`src/rtl/seq_event_log_pkg.sv`:
```
// Shared definitions for the detection event logger: parameter defaults and
// the pairing FSM state encoding.
package seq_event_log_pkg;

    localparam int TS_W_DEF  = 16;
    localparam int CNT_W_DEF = 8;
    localparam int DEPTH_DEF = 4;

    typedef enum logic {
        IDLE       = 1'b0,
        WAIT_MOORE = 1'b1
    } pair_state_e;

endpackage

```
`src/rtl/sync_fifo.sv`:
```
// Single-clock first-word-fall-through FIFO with a drop indication for pushes
// refused while full. Pointers carry one extra wrap bit to tell full from empty.
module sync_fifo #(
    parameter int WIDTH = 16,
    parameter int DEPTH = 4
) (
    input  logic             clk,
    input  logic             rst_n,
    input  logic             clr,
    input  logic             push,
    input  logic [WIDTH-1:0] push_data,
    output logic             full,
    input  logic             pop,
    output logic [WIDTH-1:0] pop_data,
    output logic             empty,
    output logic             drop
);

    localparam int AW = $clog2(DEPTH);

    logic [WIDTH-1:0] mem [DEPTH];
    logic [AW:0]      wr_ptr;
    logic [AW:0]      rd_ptr;
    logic             do_push;
    logic             do_pop;

    assign empty = (wr_ptr == rd_ptr);
    assign full  = (wr_ptr[AW] != rd_ptr[AW]) && (wr_ptr[AW-1:0] == rd_ptr[AW-1:0]);

    // A pop in the same cycle frees the slot, so a full FIFO still accepts the push.
    assign do_pop  = pop && !empty;
    assign do_push = push && (!full || do_pop);
    assign drop    = push && full && !do_pop;

    // Head is forced to zero when empty so stale storage never shows after reset.
    assign pop_data = empty ? '0 : mem[rd_ptr[AW-1:0]];

    // NOTE: sequential state uses non-blocking assignments so every register
    // samples pre-edge values regardless of block evaluation order.
    always_ff @(posedge clk or negedge rst_n) begin
        if (!rst_n) begin
            wr_ptr <= '0;
            rd_ptr <= '0;
        end else if (clr) begin
            wr_ptr <= '0;
            rd_ptr <= '0;
        end else begin
            if (do_push) wr_ptr <= wr_ptr + (AW+1)'(1);
            if (do_pop)  rd_ptr <= rd_ptr + (AW+1)'(1);
        end
    end

    // NOTE: storage is deliberately left unreset; the pointers alone define
    // which entries are live, which keeps the array a plain register file.
    always_ff @(posedge clk) begin
        if (do_push && !clr) mem[wr_ptr[AW-1:0]] <= push_data;
    end

endmodule

```
`src/rtl/seq_event_log.sv`:
```
// Detection logger: counts Mealy/Moore pulses, checks that each Mealy pulse is
// followed by a Moore pulse one cycle later, and queues Mealy timestamps.
module seq_event_log
    import seq_event_log_pkg::*;
#(
    parameter int TS_W  = TS_W_DEF,
    parameter int CNT_W = CNT_W_DEF,
    parameter int DEPTH = DEPTH_DEF
) (
    input  logic             clk,
    input  logic             rst,
    input  logic             dout_mealy,
    input  logic             dout_moore,
    input  logic             clr,
    output logic             ev_valid,
    input  logic             ev_ready,
    output logic [TS_W-1:0]  ev_ts,
    output logic [CNT_W-1:0] mealy_cnt,
    output logic [CNT_W-1:0] moore_cnt,
    output logic             mismatch,
    output logic             overflow
);

    logic [TS_W-1:0] ts;
    pair_state_e     state_q;
    pair_state_e     state_d;
    logic            mismatch_set;
    logic            fifo_empty;
    logic            fifo_drop;
    logic            unused_full;

    always_ff @(posedge clk or negedge rst) begin
        if (!rst) begin
            ts        <= '0;
            mealy_cnt <= '0;
            moore_cnt <= '0;
            state_q   <= IDLE;
            mismatch  <= 1'b0;
            overflow  <= 1'b0;
        end else if (clr) begin
            ts        <= '0;
            mealy_cnt <= '0;
            moore_cnt <= '0;
            state_q   <= IDLE;
            mismatch  <= 1'b0;
            overflow  <= 1'b0;
        end else begin
            ts      <= ts + TS_W'(1);
            state_q <= state_d;
            if (dout_mealy && (mealy_cnt != '1)) mealy_cnt <= mealy_cnt + CNT_W'(1);
            if (dout_moore && (moore_cnt != '1)) moore_cnt <= moore_cnt + CNT_W'(1);
            if (mismatch_set) mismatch <= 1'b1;
            if (fifo_drop)    overflow <= 1'b1;
        end
    end

    // NOTE: every output of this block gets a default first, so no path can
    // leave a value unassigned and infer a latch.
    always_comb begin
        state_d      = state_q;
        mismatch_set = 1'b0;
        unique case (state_q)
            IDLE: begin
                if (dout_mealy) state_d = WAIT_MOORE;
                if (dout_moore) mismatch_set = 1'b1;
            end
            WAIT_MOORE: begin
                if (!dout_moore) mismatch_set = 1'b1;
                state_d = dout_mealy ? WAIT_MOORE : IDLE;
            end
            default: state_d = IDLE;
        endcase
    end

    sync_fifo #(
        .WIDTH (TS_W),
        .DEPTH (DEPTH)
    ) u_fifo (
        .clk       (clk),
        .rst_n     (rst),
        .clr       (clr),
        .push      (dout_mealy),
        .push_data (ts),
        .full      (unused_full),
        .pop       (ev_ready),
        .pop_data  (ev_ts),
        .empty     (fifo_empty),
        .drop      (fifo_drop)
    );

    assign ev_valid = !fifo_empty;

endmodule

```
`config.mk`:
```
export PLATFORM = ihp-sg13g2
export DESIGN_NAME = seq_event_log
export DESIGN_NICKNAME = d
export VERILOG_FILES = /design/src/rtl/seq_event_log_pkg.sv /design/src/rtl/sync_fifo.sv /design/src/rtl/seq_event_log.sv
export SDC_FILE = /design/constraint.sdc
export NUM_CORES = 1
export LEC_CHECK = 0
export BUFFER_PORTS_ARGS = -buffer_cell sg13g2_buf_2
export CAP_MARGIN = 25
export CORE_MARGIN = 22
export CORE_UTILIZATION = 45
export DETAILED_ROUTE_END_ITERATION = 8
export SLEW_MARGIN = 15
export SYNTH_ARGS = -nofsm -noshare
export SYNTH_HDL_FRONTEND = slang
export SYNTH_SLANG_ARGS = --single-unit
```
`constraint.sdc`:
```
create_clock -name clk -period 1.8 [get_ports clk]
set_input_delay 0.09 -clock clk [delete_from_list [all_inputs] [get_ports clk]]
set_output_delay 0.09 -clock clk [all_outputs]
set_load 0.05 [all_outputs]
```
# Word-level counts from Yosys, hierarchy flattened
# Memory sizes are Yosys's and may differ from the RTL's.
# Cells that the tools add are included.
[op_classes] n_addsub=5 eq_ne=5 n_mux=21 bitwise_logic=1 n_reduce_logical=19
[op_table] cell="$mux W16" count=2
[op_table] cell="$mux W8" count=4
[op_table] cell="$add A16 B1 Y16 const B" count=1
[op_table] cell="$add A8 B1 Y8 const B" count=2
[op_table] cell="$ne A8 B8 Y1 const B" count=2
[op_table] cell="$mux W3" count=4
[op_table] cell="$reduce_bool A2 Y1" count=6
[op_table] cell="$mux W1" count=10
[op_table] cell="$logic_and A1 B1 Y1" count=8
[op_table] cell="$add A3 B1 Y3 const B" count=2
[op_table] cell="$logic_not A1 Y1" count=4
[op_table] cell="$eq A3 B3 Y1" count=1
[op_table] cell="$eq A2 B2 Y1" count=1
[op_table] cell="$pmux W1 S2" count=1
[op_table] cell="$logic_or A1 B1 Y1" count=1
[op_table] cell="$ne A1 B1 Y1" count=1
[op_table] cell="$not A1 Y1" count=1
[word_totals] register_bits=41 mem_bits_rw=64 out_inout_bits=35 word_cells=60 memories=1
[memory_table] name="u_fifo.mem" words=4 width=16 read_ports=1 rd_ports_with_merged_regs=0 wr=1 line_no="sync_fifo.sv:21" source="logic [WIDTH-1:0] mem [DEPTH];"

# Depth between registers and ports, before layout
# Gate-level depths: netlist (run 1).
[depth] ltp_word=8 mapped_depth=7

# By module
# From an unflattened synthesis (run 1), not the netlist that was laid out.
[hier_totals] hier_cells=395 hier_area_um2=9128.2
[modules_own_cells] module="sync_fifo" n_inst=1 cells_each=220 area_each_um2=6049.2 seq_area_each_um2=3429.2
[modules_own_cells] module="seq_event_log" n_inst=1 cells_each=175 area_each_um2=3079.0 seq_area_each_um2=1714.6

# Least setup slack after synthesis (run 1)
# Ideal clock, no wire load.
[synth_timing] kind="register to output" startpoint="reg u_fifo.wr_ptr[0]" endpoint="out ev_ts[10]" arrival_time_ns=1.166 required_ns=1.710 setup_slack_ns=0.544 stages_incl_launch_ff=7 path_buffers=2 path_cell_list="dfrbpq_1 buf_4 xor2_1 nor3_2 inv_1 buf_1 and2_1"
[synth_via] elab_chain_cells=2
[synth_lines] element="start, declared" line_no="sync_fifo.sv:22" source="logic [AW:0] wr_ptr;"
[synth_lines] element="start signal, assigned" line_no="sync_fifo.sv:48" source="if (do_push) wr_ptr <= wr_ptr + (AW+1)'(1);"
[synth_lines] element="$eq A3 B3 Y1" line_no="sync_fifo.sv:27" source="assign empty = (wr_ptr == rd_ptr);"
[synth_lines] element="$mux W16" line_no="sync_fifo.sv:36" source="assign pop_data = empty ? '0 : mem[rd_ptr[AW-1:0]];"
[synth_lines] element="end, declared" line_no="seq_event_log.sv:17" source="output logic [TS_W-1:0] ev_ts,"
# Every way passes these cells.

# Final worst setup path (run 1)
[layout_timing] startpoint="reg u_fifo.rd_ptr[1]" endpoint="out ev_ts[7]"
[layout_via] elab_chain_cells=2 elab_cells_between_ends=3
[layout_lines] element="start, declared" line_no="sync_fifo.sv:23" source="logic [AW:0] rd_ptr;"
[layout_lines] element="start signal, assigned" line_no="sync_fifo.sv:49" source="if (do_pop) rd_ptr <= rd_ptr + (AW+1)'(1);"
[layout_lines] element="$mem_v2 Z4 W16 or $eq A3 B3 Y1 (tied branches)"
[layout_lines] element="$mux W16 (*)" line_no="sync_fifo.sv:36"
# Every way passes the cells marked *; elsewhere a longest branch is shown, timed or not.

==> impl_metrics.ini, run 1 <==
[floorplanning]
fp.dieW_um = 187
core_mm2 = 0.0199
die_height_um = 187
die_area_mm2 = 0.0349
rows = 37
initial_utilization = 0.460
io_pins = 41
tap_cells = 0

[synthesis]
yosys_warnings = 1
synth.distinct_cells = 31
ys.flop_type = dfrbpq_1
synth-seq-cells = 105
synthCells = 415
syn_avg_cell_area_um2 = 22.1
ys_seq_area_frac = 0.561
synth_area_mm2 = 0.00917

[clock_network]
htree_levels = 4
clk_pin_slew_ps = 30
postCtsSetupRepairBufs = 0
insertion_delay_ps = 300
clock-sinks = 105
clockBufferDepth = 2
cts_root_buf = buf_8
cts_made_buffers = 17
cts_tree = done

[timing]
timing.final.max_slew_violations = 0
hold_viol_final = 0
drv_fanout = 1
max_freq_mhz = 609
finClkSkew_ps = 7.63
setup_viol = 0
rsz0062_at_grt = false
fin_crit_sh = 0.912
fin_crit_ps = 1640
tightest_slew_ps = 407
fin_tns_setup_ps = 0
slew_headroom = 0.838

[finish]
design_area_mm2 = 0.0107
drive_gt1_frac = 0.120
antenna_cells = 0
instances_no_fill = 543
layout_commonest_cell = dfrbpq_1
fin_nets = 544
final_cell_mix = 105 x dfrbpq_1, 65 x mux2_1, 64 x tiehi
final_util = 0.537
area_growth_pct = 16.8

[worst_setup_path]
worstReg2RegStart = u_fifo.rd_ptr[1]
max_stage_delay_ps = 300
cp.required_ps = 1710
slowest_stage = dfrbpq_1
start_kind = flop
cp.arrival_ps = 1550
crit_path_frequent_cell = buf_2
crit_path_start = u_fifo.rd_ptr[1]
path_cells = buf_2 -> buf_1 -> buf_2 -> mux4_1 -> and2_1 -> buf_2
path_max_fanout = 8
crit_type = flop to output port
worst_setup_path_end_kind = output port

[placement]
gp_congestion = 0.474
dp_cells = 515
place_area_mm2 = 0.00985
dpl.hpwl_mm = 10.8
port_buffers = 40

[drt]
ant_nets = 0
vias = 3244
drt_iter0_markers = 122
vias_per_cell = 5.97
drc = 0
wl_per_cell_um = 27.0
drt_wl_total_mm = 14.6
detail_route.first_pass.iterations = 4

[power]
power_density_mw_per_mm2 = 535
vdd_drop_max_mv = 5.52
leakagePower_nw = 642

[global_route]
grt_pass1_wl_mm = 23.1
overflow = 0
grt_antenna_before_repair = 0
grtUsageTotal = 0.0593
grt_max_degree = 17
first_global_vias = 3482

[worst_hold_path]
worstHoldPathType = input port to flop
hp-start = ev_ready

[outcome]
status = finished with violations
violations = max-fanout violations

[job]
drv_cap = 0
==> power breakdown <==
group	internal (mW)	total [mW]	switching [mW]
Clock	1.34	2.03	0.684
Combinational	0.199	0.392	0.193
Sequential	3.27	3.31	0.0389
Total	4.81	5.73	0.916
==> repair_timing <==
action | in CTS | in global routing
endpoints found under the hold margin | 5 | 0
gates resized for setup | 0 | 3
endpoints found under the setup margin | 0 | 10
hold buffers | 4 | 0
==> Yosys cell counts, types with 3 or more instances <==
master	instances	area share
buf_1	27	0.021
nand2_1	9	0.0071
nand4_1	8	0.0095
buf_4	6	0.0095
inv_1	15	0.0089
nor2b_1	5	0.0049
nor4_1	7	0.0083
nor2_1	31	0.025
or3_1	6	0.0083
xnor2_1	15	0.024
mux4_1	16	0.066
nor3_1	9	0.0089
xor2_1	7	0.011
mux2_1	65	0.13
dfrbpq_1	105	0.56
a21oi_1	20	0.020
o21ai_1	9	0.0089
and4_1	3	0.0047
buf_2	5	0.0049
nand3_1	14	0.014
and2_1	19	0.019
==> sequential cells by signal, indices dropped and copies added (netlist names) <==
register       cells
u_fifo.mem        64
ts                16
mealy_cnt          8
moore_cnt          8
u_fifo.rd_ptr      3
u_fifo.wr_ptr      3
mismatch           1
overflow           1
state_q            1
==> final timing paths <==
check                              endpoint  slack (ps)  cells after the start
max reg2reg                u_fifo.mem[1][8]         220                      5
max in group asynchronous            ts[10]         900                      4
min in group asynchronous      moore_cnt[6]         350                      2
min                        u_fifo.rd_ptr[0]          60                      3
min reg2reg                        overflow         290                      2
max                                ev_ts[7]         160                      6
==> metal layers <==
layer | vias up | wire length [um] | GRT usage
Metal5 | - | 0 | 0
Metal4 | 0 | 145 | 0
Metal3 | 37 | 7000 | 0.101
Metal2 | 1479 | 7510 | 0.140
Metal1 | 1728 | - | -
==> worst max-delay path, delay by kind of cell (launching register included) <==
kind | cells | cell delay, ps
flip-flops | 1 | 300
buffers and inverters | 4 | 720
multiplexers | 1 | 160
AND/OR/NAND/NOR | 1 | 90
==> through the flow <==
stage	setup slack, ps	power [mW]	hold WS [ps]
3_5_place_dp	248	3.73	286
3_3_place_gp	336	3.72	281
5_1_grt	39.5	5.88	63.0
6_report	158	5.73	57.1
4_1_cts	5.56	5.76	47.5
2_1_floorplan	544	3.64	187
==> cells by family (layout without fill, tap and decap cells) <==
family	Yosys count	count (layout)	synth area share
buffers and inverters	56	121	0.0548
muxes	81	81	0.195
DFF	105	105	0.561
xor gates and xnor gates	22	22	0.0348
AOI/OAI and AO/OA	31	31	0.0315
and+or+nand+nor	119	119	0.122
other	1	64	0.000791
==> final cells by class <==
| class | count | area, um^2 |
|---|---|---|
| clock buffer | 17 | 749 |
| fill | 1047 | 9230 |
| tie | 64 | 464 |
| multi-input combinational | 253 | 3520 |
| timing repair buffer | 82 | 713 |
| sequential | 105 | 5140 |
| clock inverter | 7 | 38.1 |
| inverter | 15 | 81.6 |
Note: power is estimated with default switching activity, not from simulation.
==> run 2: changes to the inputs <==
--- a/config.mk
+++ b/config.mk
@@ -10,7 +10,8 @@
 export CORE_MARGIN = 22
 export CORE_UTILIZATION = 45
 export DETAILED_ROUTE_END_ITERATION = 8
-export SLEW_MARGIN = 15
+export HOLD_SLACK_MARGIN = 0.06
+export SLEW_MARGIN = 10
 export SYNTH_ARGS = -nofsm -noshare
 export SYNTH_HDL_FRONTEND = slang
 export SYNTH_SLANG_ARGS = --single-unit
==> impl_metrics.ini, run 2 (synthesis results as in run 1) <==
[clock_network]
clk_pin_slew_ps = 30
cts_tree = done
insertion_delay_ps = 300
clockBufferDepth = 2
cts_made_buffers = 17
htree_levels = 4
clock-sinks = 105
postCtsSetupRepairBufs = 0
cts_root_buf = buf_8

[worst_setup_path]
cp.required_ps = 1710
crit_path_start = u_fifo.rd_ptr[1]
start_kind = flop
crit_type = flop to output port
cp_num_buf_inv = 4
worstReg2RegStart = u_fifo.rd_ptr[1]
worst_setup_path_end_kind = output port
crit_path_frequent_cell = buf_2
cp.arrival_ps = 1550
path_max_fanout = 8
max_stage_delay_ps = 300
cp_top_family = buffers and inverters
slowest_stage = dfrbpq_1
path_cells = buf_2 -> buf_1 -> buf_2 -> mux4_1 -> and2_1 -> buf_2

[drt]
wl_metal4_um = 110
drc = 0
vias = 3234
wl_metal2_mm = 7.52
wl_per_cell_um = 26.8
detail_route.first_pass.iterations = 4
top_layer = Metal4
drt_wl_total_mm = 14.6
drt_iter0_markers = 142
ant_nets = 0
vias_per_cell = 5.93
metal3WireLength_mm = 7.00

[placement]
dpl.hpwl_mm = 10.8
port_buffers = 40
gp_congestion = 0.474
dpl_worst_slack_ps = 248
dp_cells = 515

[timing]
setup_viol = 0
fin_tns_setup_ps = 0
fin_crit_sh = 0.910
timing.final.max_slew_violations = 0
setup_slack_ps = 161
drv_fanout = 1
slew_headroom = 0.838
max_freq_mhz = 610
hold_slack_ps = 290
finClkSkew_ps = 7.79
rsz0062_at_grt = false
tightest_slew_ps = 407
fin_crit_ps = 1640
hold_viol_final = 0

[global_route]
grt_antenna_before_repair = 0
grtUsageTotal = 0.0592
grt_max_degree = 17
first_global_vias = 3488
overflow = 0
grt_pass1_wl_mm = 23.2

[floorplanning]
io_pins = 41
initial_utilization = 0.460
tap_cells = 0
die_area_mm2 = 0.0349
fp.dieW_um = 187
rows = 37
die_height_um = 187
core_mm2 = 0.0199

[finish]
largest_register_ffs = 64
final_cell_mix = 105 x dfrbpq_1, 65 x mux2_1, 64 x tiehi
antenna_cells = 0
instances_no_fill = 545
drive_gt1_frac = 0.119
layout_commonest_cell = dfrbpq_1
fin_nets = 546
area_growth_pct = 17.1

[outcome]
violations = max-fanout violations
status = finished with violations

[job]
drv_cap = 0

[worst_hold_path]
worstHoldPathType = flop to flop
hp-start = overflow

[power]
leakagePower_nw = 641
power_density_mw_per_mm2 = 533
vdd_drop_max_mv = 5.52
total_power_mw = 5.73
## run 2: path summary, 6_finish.rpt
path | endpoint | slack, ps | cells past startpoint
setup / recovery | ev_ts[7] | 160 | 6
hold / removal | overflow | 290 | 2
setup reg to reg | u_fifo.mem[1][8] | 220 | 5
hold reg to reg | overflow | 290 | 2
max in group asynchronous | ts[10] | 900 | 4
min in group asynchronous | moore_cnt[6] | 350 | 2
## run 2: report_power, final
group	total, mW	internal [mW]	switching [mW]
Combinational	0.396	0.201	0.195
Sequential	3.31	3.27	0.0389
Clock	2.02	1.34	0.683
## run 2: worst reg2reg max path: cells and delay by family, from the launching register on
family	cells	stage delay, ps
mux	1	220
xor+xnor	1	170
flops	1	300
simple gates	2	540
buf+inv	1	240
## run 2: area by class of cell
cell class | count | area [um^2]
timing repair buffer | 84 | 746
multi-input combinational | 253 | 3520
tie | 64 | 464
sequential | 105 | 5140
inverter | 15 | 81.6
clock buffer | 17 | 749
clock inverter | 7 | 38.1
fill | 1044 | 9200
## run 2: layer usage
| metal | track usage | vias to the layer above |
|---|---|---|
| Metal1 | - | 1733 |
| Metal2 | 0.139 | 1477 |
| Metal3 | 0.101 | 24 |
| Metal4 | 0 | 0 |
| Metal5 | 0 | - |
## run 2: through the flow
step	utilization	area, um^2
2_1_floorplan	-	9630
3_3_place_gp	0.494	9850
3_5_place_dp	0.494	9850
4_1_cts	0.538	10700
5_1_grt	0.539	10700
6_report	0.539	10700
## run 2: what timing repair did
item                                    in CTS  in global routing
endpoints found under the setup margin       0                 12
hold buffers                                 6                  0
hold endpoints to repair                     9                  0
gates resized for setup                      0                  3
==> run 3: changes to the inputs <==
--- a/config.mk
+++ b/config.mk
@@ -8,10 +8,12 @@
 export BUFFER_PORTS_ARGS = -buffer_cell sg13g2_buf_2
 export CAP_MARGIN = 25
 export CORE_MARGIN = 22
-export CORE_UTILIZATION = 45
+export CORE_UTILIZATION = 55
 export DETAILED_ROUTE_END_ITERATION = 8
 export HOLD_SLACK_MARGIN = 0.06
+export PLACE_DENSITY = 0.87
 export SLEW_MARGIN = 10
 export SYNTH_ARGS = -nofsm -noshare
 export SYNTH_HDL_FRONTEND = slang
 export SYNTH_SLANG_ARGS = --single-unit
+export TNS_END_PERCENT = 30
==> impl_metrics.ini, run 3 (synthesis results as in run 1) <==
[floorplanning]
io_pins = 41
fp.dieW_um = 173
tap_cells = 0
die_area_mm2 = 0.0300
rows = 33
initial_utilization = 0.571
die_height_um = 173
core_mm2 = 0.0160

[timing]
finClkSkew_ps = 8.45
fin_crit_ps = 1650
fin_tns_setup_ps = 0
fin_crit_sh = 0.917
max_freq_mhz = 606
hold_viol_final = 0
setup_viol = 0
rsz0062_at_grt = false
slew_headroom = 0.843
tightest_slew_ps = 393
timing.final.max_slew_violations = 0
setup_slack_ps = 149
drv_fanout = 1

[global_route]
grtUsageTotal = 0.0659
grt_antenna_before_repair = 0
first_global_vias = 3439
grt_max_degree = 17
grt_pass1_wl_mm = 22.9
overflow = 0

[placement]
dpl.hpwl_mm = 10.8
dp_cells = 512
port_buffers = 40
dpl_worst_slack_ps = 344
gp_congestion = 0.524

[drt]
vias_per_cell = 6.09
drt_iter0_markers = 198
drc = 0
wl_per_cell_um = 26.6
vias = 3294
detail_route.first_pass.iterations = 4
ant_nets = 0
drt_wl_total_mm = 14.4

[clock_network]
htree_levels = 4
insertion_delay_ps = 340
cts_made_buffers = 17
clk_pin_slew_ps = 40
clock-sinks = 105
clockBufferDepth = 2
cts_root_buf = buf_4
cts_tree = done
postCtsSetupRepairBufs = 0

[finish]
largest_register_ffs = 64
fin_nets = 542
instances_no_fill = 541
layout_commonest_cell = dfrbpq_1
final_cell_mix = 105 x dfrbpq_1, 65 x mux2_1, 64 x tiehi
area_growth_pct = 12.8
final_util = 0.644
drive_gt1_frac = 0.116
antenna_cells = 0

[worst_setup_path]
crit_type = flop to output port
slowest_stage = buf_1
path_max_fanout = 8
path_cells = buf_1 -> buf_2 -> mux4_1 -> and2_1 -> buf_2
reg2reg_to = u_fifo.mem[2][7]
start_kind = flop
worstReg2RegStart = u_fifo.rd_ptr[0]
cp.required_ps = 1710
crit_path_frequent_cell = buf_2
worst_setup_path_end_kind = output port
rr_worst_depth = 5
ff2ff_setup_slack_ps = 330
max_stage_delay_ps = 290
cp.arrival_ps = 1560

[power]
power_density_mw_per_mm2 = 476
vdd_drop_max_mv = 4.27
leakagePower_nw = 419

[outcome]
status = finished with violations
violations = max-fanout violations

[worst_hold_path]
min_to = overflow
hp-start = overflow
worstHoldPathCells = 2
worstHoldPathType = flop to flop

[job]
drv_cap = 0
## run 3: worst max-delay path by stage
stage	start	to	slack, ps
after floorplan	u_fifo.wr_ptr[0]	ev_ts[10]	540
after global placement	u_fifo.rd_ptr[0]	u_fifo.mem[2][9]	410
after detailed placement	u_fifo.rd_ptr[0]	u_fifo.mem[2][7]	340
after CTS	u_fifo.rd_ptr[0]	ev_ts[14]	30
after global routing	u_fifo.rd_ptr[0]	ev_ts[14]	60
final	u_fifo.rd_ptr[0]	ev_ts[14]	150
## run 3: layout make-up
class / instances / area [um^2]
timing repair buffer: 80 / 704
tie: 64 / 464
inverter: 15 / 81.6
fill: 738 / 5710
multi-input combinational: 253 / 3520
sequential: 105 / 5140
clock buffer: 17 / 392
clock inverter: 7 / 38.1
## run 3: per-stage QoR
stage          hold WS [ps]  cell area, um^2  power [mW]
6_report                289            10300        4.92
5_1_grt                 291            10300        5.05
3_3_place_gp            259             9830        3.71
2_1_floorplan           187             9630        3.64
3_5_place_dp            262             9830        3.72
4_1_cts                 286            10300        4.94
## run 3: what timing repair did
item,4_1_cts,5_1_grt
endpoints found under the setup margin,0,5
endpoints found under the hold margin,15,0
hold buffers,5,0
gates resized for setup,0,1
## run 3: layer usage
layer	routed length [um]	track usage
Metal4	272	0
Metal3	6020	0.0995
Metal5	1	0
Metal2	8090	0.173
## run 3: critical path: cells and delay by family (launching register included)
| family | cells | cell delay (ps) |
|---|---|---|
| flip-flops | 1 | 230 |
| buffers and inverters | 3 | 660 |
| multiplexers | 1 | 260 |
| AND/OR/NAND/NOR | 1 | 80 |
## run 3: where the power goes
part | switching (mW) | internal (mW) | total [mW]
registers | 0.0396 | 3.26 | 3.30
logic | 0.194 | 0.198 | 0.392
clock network | 0.543 | 0.682 | 1.23
